`src/rtl/trng_latch_pool.sv`:
```
// Latch-pool TRNG: excites a bank of SR latches, XORs their resolved outputs into raw bits,
// optionally von Neumann debiases them, packs words and guards the stream with a repetition test.
module trng_latch_pool #(
   parameter int unsigned NUM_LATCHES = 8,
   parameter int unsigned WORD_WIDTH  = 8,
   parameter int unsigned REP_LIMIT   = 16
) (
   input  logic                  clk,
   input  logic                  rst,
   input  logic                  enabled,
   input  logic                  debias_en,
   input  logic                  test_mode,
   input  logic                  test_bit,
   input  logic                  out_ready,
   output logic                  out_valid,
   output logic [WORD_WIDTH-1:0] out_data,
   output logic                  health_fail
);

   localparam int unsigned CntWidth = $clog2(WORD_WIDTH + 1);
   localparam logic [CntWidth-1:0] LastBit = CntWidth'(WORD_WIDTH - 1);
   localparam logic [7:0] RepMax = 8'(REP_LIMIT);

   typedef enum logic [2:0] {StIdle, StExcite, StResolve, StCapture, StStall} state_e;

   state_e state_q, state_d;

   logic                   latch_s, latch_r;
   logic [NUM_LATCHES-1:0] latch_q;
   logic [NUM_LATCHES-1:0] ring_q, ring_d;

   logic [WORD_WIDTH-1:0]  acc_q, acc_d, acc_next;
   logic [CntWidth-1:0]    bit_cnt_q, bit_cnt_d;
   logic [WORD_WIDTH-1:0]  out_data_q, out_data_d;
   logic                   out_valid_q, out_valid_d;
   logic [7:0]             rep_cnt_q, rep_cnt_d;
   logic                   last_raw_q, last_raw_d;
   logic                   health_fail_q, health_fail_d;
   logic                   pair_q, pair_d;
   logic                   first_q, first_d;
   logic                   debias_q;

   logic                   raw_bit;
   logic                   stall_req;
   logic                   capture_go;
   logic                   hf_set;
   logic                   accept;
   logic                   abit;

   always_comb begin
      latch_s = 1'b0;
      latch_r = 1'b1;
      unique case (state_q)
         StExcite: begin
            latch_s = 1'b1;
            latch_r = 1'b1;
         end
         StResolve, StCapture: begin
            latch_s = 1'b0;
            latch_r = 1'b0;
         end
         default: begin
            latch_s = 1'b0;
            latch_r = 1'b1;
         end
      endcase
   end

   // Johnson ring gives each behavioural cell a differing resolution seed after s=r=1 release.
   always_comb begin
      ring_d    = ring_q << 1;
      ring_d[0] = ~ring_q[NUM_LATCHES-1];
   end

   for (genvar i = 0; i < NUM_LATCHES; i++) begin : g_latch
      logic q_q, armed_q;

      always_ff @(posedge clk or posedge rst) begin
         if (rst) begin
            q_q     <= 1'b0;
            armed_q <= 1'b0;
         end else begin
            case ({latch_s, latch_r})
               2'b01: begin
                  q_q     <= 1'b0;
                  armed_q <= 1'b0;
               end
               2'b10: begin
                  q_q     <= 1'b1;
                  armed_q <= 1'b0;
               end
               2'b11: begin
                  q_q     <= 1'b0;
                  armed_q <= 1'b1;
               end
               default: begin
                  if (armed_q) begin
                     q_q     <= ring_q[i];
                     armed_q <= 1'b0;
                  end
               end
            endcase
         end
      end

      assign latch_q[i] = q_q;
   end

   assign raw_bit = test_mode ? test_bit : ^latch_q;

   // A word-final capture with an unconsumed word parks in STALL instead of overwriting it.
   assign stall_req  = out_valid_q && !out_ready && (bit_cnt_q == LastBit);
   assign capture_go = (state_q == StCapture) && enabled && !health_fail_q && !stall_req;

   always_comb begin
      rep_cnt_d  = rep_cnt_q;
      last_raw_d = last_raw_q;
      hf_set     = 1'b0;
      if (capture_go) begin
         if ((rep_cnt_q != 8'd0) && (raw_bit == last_raw_q)) begin
            if (rep_cnt_q != RepMax) begin
               rep_cnt_d = rep_cnt_q + 8'd1;
            end
         end else begin
            rep_cnt_d = 8'd1;
         end
         last_raw_d = raw_bit;
         hf_set     = (rep_cnt_d == RepMax);
      end
      health_fail_d = health_fail_q | hf_set;
   end

   always_comb begin
      state_d = state_q;
      unique case (state_q)
         StIdle:    if (enabled) state_d = StExcite;
         StExcite:  state_d = StResolve;
         StResolve: state_d = StCapture;
         StCapture: state_d = stall_req ? StStall : StExcite;
         StStall:   if (!out_valid_q || out_ready) state_d = StExcite;
         default:   state_d = StIdle;
      endcase
      if (!enabled || health_fail_q || hf_set) begin
         state_d = StIdle;
      end
   end

   always_comb begin
      pair_d  = pair_q;
      first_d = first_q;
      accept  = 1'b0;
      abit    = raw_bit;
      if (capture_go) begin
         if (!debias_en) begin
            accept = 1'b1;
         end else if (!pair_q) begin
            pair_d  = 1'b1;
            first_d = raw_bit;
         end else begin
            pair_d = 1'b0;
            accept = first_q ^ raw_bit;
            abit   = first_q;
         end
      end
      if ((state_d == StIdle) || (debias_en != debias_q)) begin
         pair_d = 1'b0;
      end
   end

   assign acc_next = (acc_q << 1) | WORD_WIDTH'(abit);

   always_comb begin
      acc_d       = acc_q;
      bit_cnt_d   = bit_cnt_q;
      out_data_d  = out_data_q;
      out_valid_d = out_valid_q && !out_ready;
      if (accept) begin
         if (bit_cnt_q == LastBit) begin
            out_data_d  = acc_next;
            out_valid_d = 1'b1;
            acc_d       = '0;
            bit_cnt_d   = '0;
         end else begin
            acc_d     = acc_next;
            bit_cnt_d = bit_cnt_q + CntWidth'(1);
         end
      end
      if (state_d == StIdle) begin
         acc_d     = '0;
         bit_cnt_d = '0;
      end
      if (health_fail_q || hf_set) begin
         out_valid_d = 1'b0;
         out_data_d  = out_data_q;
      end
   end

   always_ff @(posedge clk or posedge rst) begin
      if (rst) begin
         state_q       <= StIdle;
         ring_q        <= '0;
         acc_q         <= '0;
         bit_cnt_q     <= '0;
         out_data_q    <= '0;
         out_valid_q   <= 1'b0;
         rep_cnt_q     <= 8'd0;
         last_raw_q    <= 1'b0;
         health_fail_q <= 1'b0;
         pair_q        <= 1'b0;
         first_q       <= 1'b0;
         debias_q      <= 1'b0;
      end else begin
         state_q       <= state_d;
         ring_q        <= ring_d;
         acc_q         <= acc_d;
         bit_cnt_q     <= bit_cnt_d;
         out_data_q    <= out_data_d;
         out_valid_q   <= out_valid_d;
         rep_cnt_q     <= rep_cnt_d;
         last_raw_q    <= last_raw_d;
         health_fail_q <= health_fail_d;
         pair_q        <= pair_d;
         first_q       <= first_d;
         debias_q      <= debias_en;
      end
   end

   assign out_valid   = out_valid_q;
   assign out_data    = out_data_q;
   assign health_fail = health_fail_q;

endmodule

```
`config.mk`:
```
export PLATFORM = asap7
export DESIGN_NAME = trng_latch_pool
export DESIGN_NICKNAME = d
export VERILOG_FILES = /design/src/rtl/trng_latch_pool.sv
export SDC_FILE = /design/constraint.sdc
export NUM_CORES = 1
export LEC_CHECK = 0
export BUFFER_PORTS_ARGS = -buffer_cell BUFx2_ASAP7_75t_R
export CAP_MARGIN = 20
export CORE_UTILIZATION = 65
export CORNER = TC
export CTS_BUF_LIST = BUFx8_ASAP7_75t_R
export DETAILED_ROUTE_END_ITERATION = 16
export PLACE_DENSITY = 0.86
export SLEW_MARGIN = 20
export SYNTH_ARGS = -nofsm -noshare
export SYNTH_HDL_FRONTEND = slang
export SYNTH_SLANG_ARGS = --single-unit
```
`constraint.sdc`:
```
# times in ps, capacitances in fF
create_clock -name clk -period 880 [get_ports clk]
set_clock_uncertainty 10 [all_clocks]
set_input_delay 44 -clock clk [delete_from_list [all_inputs] [get_ports clk]]
set_output_delay 44 -clock clk [all_outputs]
set_load 0.5 [all_outputs]
```
======== After elaboration in Yosys (flattened, before gate mapping) ========
Cells that the tools add are included.
cells by class
  bitwise logic cells ..................... 5
  multiplexer cells ....................... 48
  eq/ne operators ......................... 12
  $lt $le $gt $ge ......................... 0
  shifts and indexed selects .............. 0
  $mul .................................... 0
  reduce and logical (&&, ||, !) cells .... 29
  add/subtract/negate cells ............... 2
  div/mod/pow operators ................... 0
operators by type and width
  cell                   count
  $mux W1                26
  $mux W8                3
  $mux W7                3
  $pmux W1 S2            8
  $pmux W3 S5            1
  $mux W3                4
  $mux W4                3
  $add A8 B1 Y8 const B  1
  $eq A8 B5 Y1 const B   1
  $ne A8 B5 Y1 const B   1
  $or A8 B1 Y8           1
  $reduce_bool A8 Y1     1
  $reduce_xor A8 Y1      1
  $eq A3 B2 Y1 const B   2
  $logic_and A1 B1 Y1    6
  $logic_not A3 Y1       2
  $reduce_bool A2 Y1     3
  $logic_not A1 Y1       5
  $logic_or A1 B1 Y1     5
  $add A4 B1 Y4 const B  1
  $eq A2 B2 Y1 const B   2
  $eq A4 B3 Y1 const B   1
  $reduce_and A2 Y1      2
  $reduce_or A2 Y1       2
  other kinds (10)       11
storage, ports and cells
  output and inout bits ................... 10
  logic and storage cells ................. 117
  register bits ........................... 53
  memories kept ........................... 0
  latch bits .............................. 0
  bits in read-only memories .............. 0
  RAM bits ................................ 0
  bits of input ports ..................... 7

======== Logic depth before layout (Yosys ltp) ========
Gate-level depths: netlist (run 1).
  word-level depth ........................ 14
  mapped depth ............................ 9
  mapped depth without buffers ............ 7

======== Worst setup path before layout (run 1) ========
OpenSTA, ideal clock, no wires.
  path kind ............................... flip-flop to flip-flop
  start ................................... register rep_cnt_q[2]
  end ..................................... register out_data_q[7] (netlist: out_data[7])
  setup slack ............................. 518.0 ps
  data required time ...................... 846.0 ps
  clock period less this slack ............ 362.0 ps
  path buffers ............................ 1
  stages on the path, launching flop included .. 9
  arrival time ............................ 328.0 ps
  setup time .............................. 24.0 ps
  path through ............................ DFFASRHQNx1 -> OR4x1 -> XNOR2x1 -> OR3x1 -> OR3x1 -> OR4x1 -> AND4x1 -> BUFx6f -> AOI21x1
between the ends
  cells in the longest elaborated chain, start to end .. 9
  elaborated cells on any way between the ends .. 12
  those cells by class .................... add/sub: 1; eq/ne: 2; mux: 4; bitwise: 1; reduce/logical: 4
ends and longest elaborated chain
  element                                         line      RTL
  start, declared                                 36        logic [7:0] rep_cnt_q, rep_cnt_d;
  start signal, assigned                          219       rep_cnt_q <= rep_cnt_d;
  $add A8 B1 Y8, or another cell as far along     122       rep_cnt_d = rep_cnt_q + 8'd1;
  $mux W8 or $logic_and A1 B1 Y1 (tied branches)  121, 120
  $mux W8 *                                       120       if ((rep_cnt_q != 8'd0) && (raw_bit == last_raw_q)) begin
  $mux W8 *                                       119       if (capture_go) begin
  $eq A8 B5 Y1 *                                  128       hf_set = (rep_cnt_d == RepMax);
  $mux W1 *                                       119
  $logic_or A1 B1 Y1 *                            192       if (health_fail_q || hf_set) begin
  $not A1 Y1 (no line) *                          n/a
  $reduce_and A3 Y1 (no line) *                   n/a
  end signal, assigned                            217       out_data_q <= out_data_d;
  end, declared                                   34        logic [WORD_WIDTH-1:0] out_data_q, out_data_d;
Every way passes the cells marked *; elsewhere a longest branch is shown, timed or not. The select of a mux whose other input is x is not followed.
A chain may end at the register's enable or synchronous reset.

======== Worst setup path after layout (run 1) ========
  start ................................... register rep_cnt_q[2]
  end ..................................... register state_q[0]
between the ends
  cells in the longest elaborated chain, start to end .. 8
  elaborated cells on any way between the ends .. 11
  those cells by class .................... add/sub: 1; eq/ne: 2; mux: 5; reduce/logical: 3
ends and longest elaborated chain
  element                                         line      RTL
  $add A8 B1 Y8, or another cell as far along     122
  $mux W8 or $logic_and A1 B1 Y1 (tied branches)  121, 120
  $mux W8 *                                       120
  $mux W8 *                                       119
  $eq A8 B5 Y1 *                                  128
  $mux W1 *                                       119
  $logic_or A1 B1 Y1 *                            143       if (!enabled || health_fail_q || hf_set) begin
  $mux W3 *                                       143
  named net state_d[0]                            26        state_e state_q, state_d;
  end signal, assigned                            200       state_q <= StIdle;
  end signal, assigned                            213       state_q <= state_d;
  end, declared                                   26
The timed path passes the listed nets; every way through them passes the cells marked *. The select of a mux whose other input is x is not followed.

==> results of run 1 <==
==> timing repair <==
| item | in CTS | in global routing |
|---|---|---|
| gates resized for setup | 0 | 0 |
| endpoints found under the hold margin | 1 | 0 |
| hold buffers | 1 | 0 |
| setup buffers | 0 | 0 |
==> registers in the layout, indices dropped and copies added (netlist names) <==
signal / count
acc_q: 7
bit_cnt_q: 4
debias_q: 1
health_fail: 1
ring_q: 8
out_valid: 1
g_latch.armed_q: 1
first_q: 1
g_latch.q_q: 8
state_q: 3
last_raw_q: 1
pair_q: 1
rep_cnt_q: 8
out_data: 8
==> area by class of cell <==
cell class	instances	area (um2)
Inverter	44	1.94
Clock buffer	5	0.875
Fill cell	319	15.0
Clock inverter	3	0.510
Tie cell	53	2.32
Sequential cell	53	20.1
Multi-Input combinational cell	173	18.5
Tap cell	58	1.69
Timing Repair Buffer	17	1.24
==> worst reg2reg max path, stage delays in order, from the launching register on <==
cell	delay [ps]
DFFASRHQNx1	82
OR4x1	58
XNOR2x1	26
OR3x1	40
NOR3x1	17
AND4x1	67
NOR2x2	44
OA211x2	54
==> worst max path at each step <==
| stage | cells past startpoint | endpoint | from |
|---|---|---|---|
| after floorplan | 8 | out_data[7]$_DFFE_PP0P_ | rep_cnt_q[2]$_DFFE_PP0P_ |
| after global placement | 7 | state_q[0]$_DFF_PP0_ | rep_cnt_q[2]$_DFFE_PP0P_ |
| after detailed placement | 7 | state_q[0]$_DFF_PP0_ | rep_cnt_q[2]$_DFFE_PP0P_ |
| after CTS | 7 | state_q[0]$_DFF_PP0_ | rep_cnt_q[2]$_DFFE_PP0P_ |
| after global routing | 7 | state_q[0]$_DFF_PP0_ | rep_cnt_q[2]$_DFFE_PP0P_ |
| final | 7 | state_q[0]$_DFF_PP0_ | rep_cnt_q[2]$_DFFE_PP0P_ |
==> kinds of logic (layout without fill, tap and decap cells) <==
logic type / after synthesis / after routing
buf+inv: 55 / 69
simple gates: 102 / 102
other cells: 1 / 53
flops: 53 / 53
xor+xnor: 13 / 13
compound gates: 58 / 58
==> routing by layer <==
| layer | GRT usage | wire length [um] | vias up |
|---|---|---|---|
| M6 | 0 | 0 | 0 |
| M1 | - | - | 1024 |
| M4 | 0.0210 | 59 | 15 |
| M3 | 0.162 | 316 | 156 |
| M7 | 0 | 0 | - |
| M5 | 0.0240 | 15 | 0 |
| M2 | 0.200 | 245 | 1473 |
==> report_power, final <==
group          internal, mW  switching [mW]  total [mW]
registers            0.0432       0.0000373      0.0433
clock network        0.0216          0.0257      0.0473
logic               0.00120         0.00468     0.00590
==> cells in the final DEF (no fill, tap or decap), drive strengths merged, types with 6 or more instances in the layout <==
master	instances
XNOR2	11
AO21	8
BUF	22
TIEHI	53
OA21	20
AND3	20
OR2	6
INV	46
OA211	9
OR4	9
NOR2	9
NAND2	20
AND2	10
DFFASRHQN	53
OR3	16
==> per-stage QoR <==
step | setup slack [ps] | cell area (um2) | hold slack [ps] | util | power, mW
2_1_floorplan | 518 | 43.8 | 23.6 | - | 0.0494
3_5_place_dp | 482 | 45.7 | 36.2 | 0.735 | 0.0504
4_1_cts | 478 | 47.2 | 6.02 | 0.759 | 0.0968
6_report | 475 | 47.2 | 6.76 | 0.759 | 0.0965
3_3_place_gp | 488 | 45.7 | 35.1 | 0.735 | 0.0503
5_1_grt | 465 | 47.2 | 4.93 | 0.759 | 0.0992
==> flow_summary.yaml, run 1 <==
synthesis:
  synth_cell_type_count: 36
  post-synth-top-count-cell: "DFFASRHQNx1"
  yosys-top-cells-count: "DFFASRHQNx1, INVx1, AND3x1, NAND2x1, OA21x2"
  synthCells: 282
  seq_area_frac_synth: 0.484
  synth_comb_area_leader: "simple AND/OR/NAND/NOR gates"
  synthesis.yosys.warnings: 1
  area_share_of_xor_xnor_cells_in_the_synthesized_design: 0.0505
  library_cell_occupying_the_most_area_in_the_post_synthesis_netlist: "DFFASRHQNx1"
  synth_top_area_share: 0.484
  synth-async-reset-ratio: 1.00
  synth.cell_area_um2: 41.5
  synthTopCellsByArea: "DFFASRHQNx1, OA21x2, INVx1"
  synth-simple-area-share: 0.231
  post_synth_fa_ha_maj_area_fraction: 0
  synth-main-ff-cell: "DFFASRHQNx1"
  complex_gate_fraction_of_the_synthesized_area: 0.163
  avgSynthCellArea_um2: 0.147
  ys_ff_latch: 53
worst_hold_path:
  min_to: "debias_q$_DFF_PP0_"
  worst_hold_path_type: "in -> reg"
  hold_start: "debias_en"
  hold_depth: 2
place:
  detailedPlacementHpwl_um: 451
  buffer_ports.inserted: 16
  place_congestion: 0.537
  place_inst: 397
setup_path:
  worstPathArrival_ps: 440
  cpPeakStageDelay_ps: 82
  setup.worst_path.end_class: "flip-flop"
  critical_path.startpoint_type: "flip-flop"
  worst_r2r_path_depth: 7
  crit_chain: "OR4x1 > XNOR2x1 > OR3x1 > NOR3x1 > AND4x1 > NOR2x2 > OA211x2"
  critical-path-slowest-cell: "DFFASRHQNx1"
  cp_data_required_time_ps: 915
  regToRegStartpoint: "rep_cnt_q[2]$_DFFE_PP0P_"
  r2r_slack_ps: 475
  worst_r2r_dst: "state_q[0]$_DFF_PP0_"
  path_buf_inv: 0
  type_of_the_worst_setup_path: "reg -> reg"
  critical_path.max_fanout: 13
  timing.critical_path.max_delay_family: "simple AND/OR/NAND/NOR gates"
drt:
  vias: 2668
  drt_pass1_iterations: 3
  final_antenna_net_count: 0
  drc_errors: 0
  wirelength_um: 637
  vias_per_cell: 6.57
  drt_first_iter_violations: 57
  wl_per_cell_um: 1.57
grt:
  grt_start_max_net_pins: 54
  grt_first_pass_wirelength_um: 1080
  grt.total_usage: 0.0831
  grt_pass1_vias: 2437
  globalRoute.totalOverflow: 0
power_and_ir_drop:
  power_leakage_nw: 34.4
  power_density_mw_per_mm2: 2050
  ir_worst_vdd_uv: 1110
timing:
  min_period_over_period: 0.460
  tightestPinTransition_ps: 224
  timing.setup.tns_ps: 0
  timing_hold_violations_final: 0
  setup_viol_count_final: 0
  maxSlewViolCount: 0
  rsz0062_at_grt: "false"
  fmaxAchievable_ghz: 2.47
  period_needed_ps: 405
  maxSlewHeadroom: 0.301
floorplan:
  design.core.area_um2: 62.2
  starting_density: 0.668
  dieWidth_um: 9.99
  fp.dieArea_um2: 99.9
  pin_count: 17
  rows: 29
  die_h_um: 9.99
finish:
  layout-drive-gt1-share: 0.259
  final_nets: 354
  layoutNonFillerInstCount: 406
  antenna-diode-count: 0
  area_delta_synth_final_pct: 13.5
clock_tree:
  worst_skew_pair.late_latency_ps: 51
  ctsLongestPathBuffers: 2
  cts_max_level: 2
  worst_setup_hold_path_clk_slew_ps: 21
  cts-buffers-inserted: 5
  clock-root-buffer: "BUFx8"
  clock_sinks: 53
  tritoncts_clock_tree: "built"
job:
  max-cap-violations: 0
outcome:
  outcome: "finished clean"
(Power assumes the default switching activity.)
==> inputs of run 2 (changes only) <==
--- a/config.mk
+++ b/config.mk
@@ -5,13 +5,14 @@
 export SDC_FILE = /design/constraint.sdc
 export NUM_CORES = 1
 export LEC_CHECK = 0
+export ABC_AREA = 1
 export BUFFER_PORTS_ARGS = -buffer_cell BUFx2_ASAP7_75t_R
 export CAP_MARGIN = 20
-export CORE_UTILIZATION = 65
+export CORE_UTILIZATION = 57
 export CORNER = TC
 export CTS_BUF_LIST = BUFx8_ASAP7_75t_R
 export DETAILED_ROUTE_END_ITERATION = 16
-export PLACE_DENSITY = 0.86
+export PLACE_DENSITY = 0.8
 export SLEW_MARGIN = 20
 export SYNTH_ARGS = -nofsm -noshare
 export SYNTH_HDL_FRONTEND = slang
==> constraint.sdc (replaced) <==
# times in ps, capacitances in fF
create_clock -name clk -period 346 [get_ports clk]
set_clock_uncertainty 10 [all_clocks]
set_input_delay 17.3 -clock clk [delete_from_list [all_inputs] [get_ports clk]]
set_output_delay 17.3 -clock clk [all_outputs]
set_load 0.5 [all_outputs]
==> flow_summary.yaml, run 2 <==
timing:
  period_needed_ps: 399
  min_period_over_period: 1.15
  maxSlewViolCount: 0
  fmaxAchievable_ghz: 2.51
  hold_slack_ps: 3.17
  setup_viol_count_final: 22
  rsz0062_at_grt: "true"
  layout_setup_ws_ps: -53.1
  tightestPinTransition_ps: 237
  timing.setup.tns_ps: -844
  timing_hold_violations_final: 0
  maxSlewHeadroom: 0.259
setup_path:
  critical_path.max_fanout: 8
  critical_path.startpoint_type: "flip-flop"
  endpoint: "acc_q[3]$_DFFE_PP0P_"
  critPathLaunch: "rep_cnt_q[0]$_DFFE_PP0P_"
  type_of_the_worst_setup_path: "reg -> reg"
  worst_r2r_dst: "acc_q[3]$_DFFE_PP0P_"
  worst_r2r_path_depth: 15
  regToRegStartpoint: "rep_cnt_q[0]$_DFFE_PP0P_"
  cp_data_required_time_ps: 371
  r2r_slack_ps: -53
  worstPathArrival_ps: 424
  setup.worst_path.end_class: "flip-flop"
grt:
  grt_first_pass_wirelength_um: 1180
  grt_pass1_vias: 2685
  grt_start_max_net_pins: 54
  globalRoute.totalOverflow: 0
  grt.total_usage: 0.0793
clock_tree:
  tritoncts_clock_tree: "built"
  cts-buffers-inserted: 5
  cts_max_level: 2
  clock-root-buffer: "BUFx8"
  clock_sinks: 53
  worst_skew_pair.late_latency_ps: 51
  worst_setup_hold_path_clk_slew_ps: 20
  ctsLongestPathBuffers: 2
floorplan:
  design.core.area_um2: 72.3
  rows: 31
  pin_count: 17
  die_h_um: 10.7
  fp.dieArea_um2: 114
  dieWidth_um: 10.7
  starting_density: 0.593
finish:
  antenna-diode-count: 0
  ff_latch_area_um2: 20.1
  final_cell_area_um2: 54.7
  layoutNonFillerInstCount: 497
  area_delta_synth_final_pct: 27.4
  most_frequent_cells_in_the_layout: "INVx1, DFFASRHQNx1, TIEHIx1, BUFx3, NAND2x1"
  layout_commonest_cell: "INVx1"
  fillCellCount: 371
  multi_input_area_um2: 19.9
  final_nets: 441
  layout-drive-gt1-share: 0.297
worst_hold_path:
  worst_hold_path_type: "in -> reg"
  hold_start: "out_ready"
drt:
  top_signal_layer_used: "M5"
  wirelength_um: 695
  vias_per_cell: 5.73
  detail_route.wirelength.m2_um: 254
  wl_m3_um: 378
  drc_errors: 0
  wl_per_cell_um: 1.40
  drt_first_iter_violations: 46
  drt_pass1_iterations: 3
  vias: 2848
  final_antenna_net_count: 0
  m4WireLength_um: 46
power_and_ir_drop:
  ir_worst_vdd_uv: 3130
  power_leakage_nw: 43.2
  power_density_mw_per_mm2: 9230
synthesis:
  post-synth-top-count-cell: "INVx1"
  synthesis.yosys.warnings: 1
  synthCells: 304
  avgSynthCellArea_um2: 0.141
  synth-async-reset-ratio: 1.00
  seq_area_frac_synth: 0.468
  synth-main-ff-cell: "DFFASRHQNx1"
  synth_top_area_share: 0.468
  synth.cell_area_um2: 42.9
  ys_ff_latch: 53
  yosys-top-cells-count: "INVx1, DFFASRHQNx1, NAND2x1, NOR2x1, AO21x1"
  synthTopCellsByArea: "DFFASRHQNx1, NAND2x1, NOR2x1"
  synth_cell_type_count: 30
  library_cell_occupying_the_most_area_in_the_post_synthesis_netlist: "DFFASRHQNx1"
outcome:
  failing_checks: "negative setup slack"
  outcome: "complete, but fails checks"
place:
  place_congestion: 0.572
  post_dp_cell_area_um2: 52.5
  buffer_ports.inserted: 16
  detailedPlacementHpwl_um: 519
  place_inst: 481
job:
  max-cap-violations: 0
run 2: power by group:
group          internal (mW)  leakage (nW)  switching (mW)
clock network         0.0550          1.57          0.0657
registers              0.151          8.54          0.0172
logic                  0.107          33.1           0.109
total                  0.313          43.2           0.192
run 2: cells by family after synthesis:
logic type	share of synthesized area
xor+xnor	0.0622
simple gates	0.244
other cells	0.00102
compound gates	0.153
flops	0.468
buf+inv	0.0707
run 2: how the worst min path moves through the flow:
stage | to | depth (start not counted)
floorplan | debias_q$_DFF_PP0_ | 0
global placement | debias_q$_DFF_PP0_ | 1
detailed placement | debias_q$_DFF_PP0_ | 1
CTS | debias_q$_DFF_PP0_ | 3
global route | debias_q$_DFF_PP0_ | 3
finish | out_valid$_DFF_PP0_ | 5
run 2: what timing repair did:
item / in CTS / in global routing
resized for setup: 1 / 2
pin swaps: 6 / 15
setup endpoints to repair: 22 / 23
gates cloned: 0 / 1
hold buffers: 2 / 0
hold endpoints to repair: 2 / 0
setup buffers: 1 / 6
run 2: worst max-delay path: stages (launching register included):
cell and delay, ps:
DFFASRHQNx1 73, NOR2x2 20, NAND2x2 18, NOR2x2 15, NAND2x2 21, XOR2x1 29
NOR2x1 19, AND2x4 23, NAND2x2 9, NOR3x1 19, AOI21x1 26, OAI21x1 27
AOI21x1 19, BUFx6f 24, NAND2x1 12, NAND2x1 14
run 2: layout make-up:
| cell class | instances | share of cell area |
|---|---|---|
| Clock buffer | 5 | 0.0160 |
| Clock inverter | 3 | 0.00934 |
| Inverter | 57 | 0.0464 |
| Multi-Input combinational cell | 188 | 0.363 |
| Sequential cell | 53 | 0.368 |
| Tap cell | 62 | 0.0331 |
| Tie cell | 53 | 0.0424 |
| Timing Repair Buffer | 76 | 0.122 |
run 2: metal layers:
layer,up-vias,GRT usage
M1,1137,-
M2,1580,0.175
M3,110,0.171
M4,21,0.0195
M5,0,0.0199
M6,0,0
M7,-,0
run 2: through the flow:
stage	power (mW)	setup WS, ps	utilization
2_1_floorplan	0.315	-65.2	-
3_3_place_gp	0.377	-46.9	0.726
3_5_place_dp	0.381	-55.9	0.726
4_1_cts	0.501	-51.3	0.748
5_1_grt	0.523	-65.6	0.756
6_report	0.505	-53.1	0.756
==> inputs of run 3 (changes only) <==
--- a/config.mk
+++ b/config.mk
@@ -8,11 +8,12 @@
 export ABC_AREA = 1
 export BUFFER_PORTS_ARGS = -buffer_cell BUFx2_ASAP7_75t_R
 export CAP_MARGIN = 20
-export CORE_UTILIZATION = 57
+export CORE_UTILIZATION = 47
 export CORNER = TC
 export CTS_BUF_LIST = BUFx8_ASAP7_75t_R
 export DETAILED_ROUTE_END_ITERATION = 16
-export PLACE_DENSITY = 0.8
+export PLACE_DENSITY = 0.68
+export SETUP_SLACK_MARGIN = 10.0
 export SLEW_MARGIN = 20
 export SYNTH_ARGS = -nofsm -noshare
 export SYNTH_HDL_FRONTEND = slang
==> flow_summary.yaml, run 3 (same netlist as run 2, synthesis figures left out) <==
power_and_ir_drop:
  report.power.total_mw: 0.510
  clock_power_share: 0.248
  total_switching_power_mw: 0.189
  ir_worst_vdd_uv: 4330
  power_density_mw_per_mm2: 9340
  seqPwrFrac: 0.328
  power_frac_comb: 0.424
  power_leakage_nw: 43.0
  fraction_of_power_spent_switching_nets: 0.370
  internal_power_mw: 0.321
setup_path:
  critPathLaunch: "rep_cnt_q[0]$_DFFE_PP0P_"
  critical_path.startpoint_type: "flip-flop"
  worstPathArrival_ps: 421
  r2r_slack_ps: -51
  cp_data_required_time_ps: 370
  type_of_the_worst_setup_path: "reg -> reg"
  critical_path.max_fanout: 8
  endpoint: "acc_q[3]$_DFFE_PP0P_"
  setup.worst_path.end_class: "flip-flop"
  worst_r2r_dst: "acc_q[3]$_DFFE_PP0P_"
  regToRegStartpoint: "rep_cnt_q[0]$_DFFE_PP0P_"
  worst_r2r_path_depth: 15
drt:
  top_signal_layer_used: "M5"
  vias: 2830
  wl_per_cell_um: 1.33
  m4WireLength_um: 41
  wirelength_um: 668
  detail_route.wirelength.m2_um: 247
  vias_per_cell: 5.63
  final_antenna_net_count: 0
  drc_errors: 0
  drt_first_iter_violations: 25
  drt_pass1_iterations: 3
  wl_m3_um: 361
floorplan:
  starting_density: 0.478
  design.core.area_um2: 89.8
  die_h_um: 11.6
  pin_count: 17
  dieWidth_um: 11.6
  fp.dieArea_um2: 133
  rows: 35
timing:
  timing.setup.tns_ps: -832
  tightestPinTransition_ps: 229
  fmaxAchievable_ghz: 2.52
  timing_hold_violations_final: 0
  period_needed_ps: 397
  min_period_over_period: 1.15
  hold_slack_ps: 2.86
  setup_viol_count_final: 20
  maxSlewViolCount: 0
  layout_setup_ws_ps: -51.5
  maxSlewHeadroom: 0.283
  rsz0062_at_grt: "true"
clock_tree:
  cts-buffers-inserted: 5
  cts_max_level: 2
  clock-root-buffer: "BUFx8"
  clock_sinks: 53
  worst_setup_hold_path_clk_slew_ps: 19
  tritoncts_clock_tree: "built"
  ctsLongestPathBuffers: 2
  worst_skew_pair.late_latency_ps: 50
grt:
  grt.total_usage: 0.0637
  grt_start_max_net_pins: 54
  globalRoute.totalOverflow: 0
  grt_first_pass_wirelength_um: 1130
  grt_pass1_vias: 2706
outcome:
  failing_checks: "negative setup slack"
  outcome: "complete, but fails checks"
finish:
  finalCoreUtilization: 0.608
  most_frequent_cells_in_the_layout: "INVx1, DFFASRHQNx1, TIEHIx1, BUFx3, NAND2x1"
  antenna-diode-count: 0
  layout-drive-gt1-share: 0.293
  layoutNonFillerInstCount: 503
  final_nets: 439
  area_delta_synth_final_pct: 27.3
  final_cell_area_um2: 54.6
place:
  buffer_ports.inserted: 16
  place_inst: 491
  place_congestion: 0.554
  post_dp_cell_area_um2: 52.9
  placement.setup.worst_slack_ps: -54.1
  detailedPlacementHpwl_um: 512
worst_hold_path:
  worst_hold_path_type: "in -> reg"
job:
  max-cap-violations: 0
==> run 3: cell count changes in the layout (fill, tap and decap cells not counted), sizes merged <==
| cell | previous run | this run |
|---|---|---|
| BUF | 81 | 80 |
| CKINVDC | 1 | 0 |
==> run 3: what timing repair did <==
action | in CTS | in global routing
endpoints found under the hold margin | 2 | 0
setup buffers | 2 | 1
pin swaps | 11 | 8
hold buffers | 2 | 0
endpoints found under the setup margin | 23 | 25
resized for setup | 3 | 0
==> run 3: layer usage <==
metal  vias to the layer above  global-route usage
M5                           0              0.0191
M1                        1133                   -
M2                        1566               0.133
M7                           -                   0
M6                           0                   0
M3                         114               0.144
M4                          17              0.0134
==> run 3: worst max-delay path, stage by stage (launching register included) <==
cell and delay, ps:
DFFASRHQNx1 73, NOR2x2 21, NAND2x2 18, NOR2x2 15, NAND2x2 20, XOR2x1 28
NOR2x1 17, AND2x4 22, NAND2x2 9, NOR3x1 18, AOI21x1 27, OAI21x1 27
AOI21x1 19, BUFx6f 24, NAND2x1 12, NAND2x1 15
==> run 3: layout make-up <==
| cell class | count | area, um2 |
|---|---|---|
| Fill cell | 478 | 35.2 |
| Sequential cell | 53 | 20.1 |
| Multi-Input combinational cell | 188 | 19.8 |
| Timing Repair Buffer | 74 | 6.50 |
| Inverter | 57 | 2.55 |
| Tie cell | 53 | 2.32 |
| Tap cell | 70 | 2.04 |
| Clock buffer | 6 | 1.05 |
| Clock inverter | 2 | 0.219 |
==> run 3: worst min-delay path by stage <==
stage | start | endpoint | slack [ps] | cells past startpoint
6_report | out_ready | out_valid$_DFF_PP0_ | 3 | 5
5_1_grt | debias_en | debias_q$_DFF_PP0_ | 1 | 3
4_1_cts | out_ready | out_valid$_DFF_PP0_ | 2 | 5
2_1_floorplan | debias_en | debias_q$_DFF_PP0_ | -3 | 0
3_3_place_gp | debias_en | debias_q$_DFF_PP0_ | 22 | 1
3_5_place_dp | debias_en | debias_q$_DFF_PP0_ | 22 | 1
==> run 3: power by group through the flow <==
stage | Combinational (mW) | Clock [mW] | Sequential, mW
floorplan | 0.136 | 0 | 0.179
global route | 0.226 | 0.134 | 0.169
CTS | 0.213 | 0.129 | 0.168
global placement | 0.207 | 0 | 0.171
detailed placement | 0.208 | 0 | 0.172
finish | 0.216 | 0.127 | 0.168
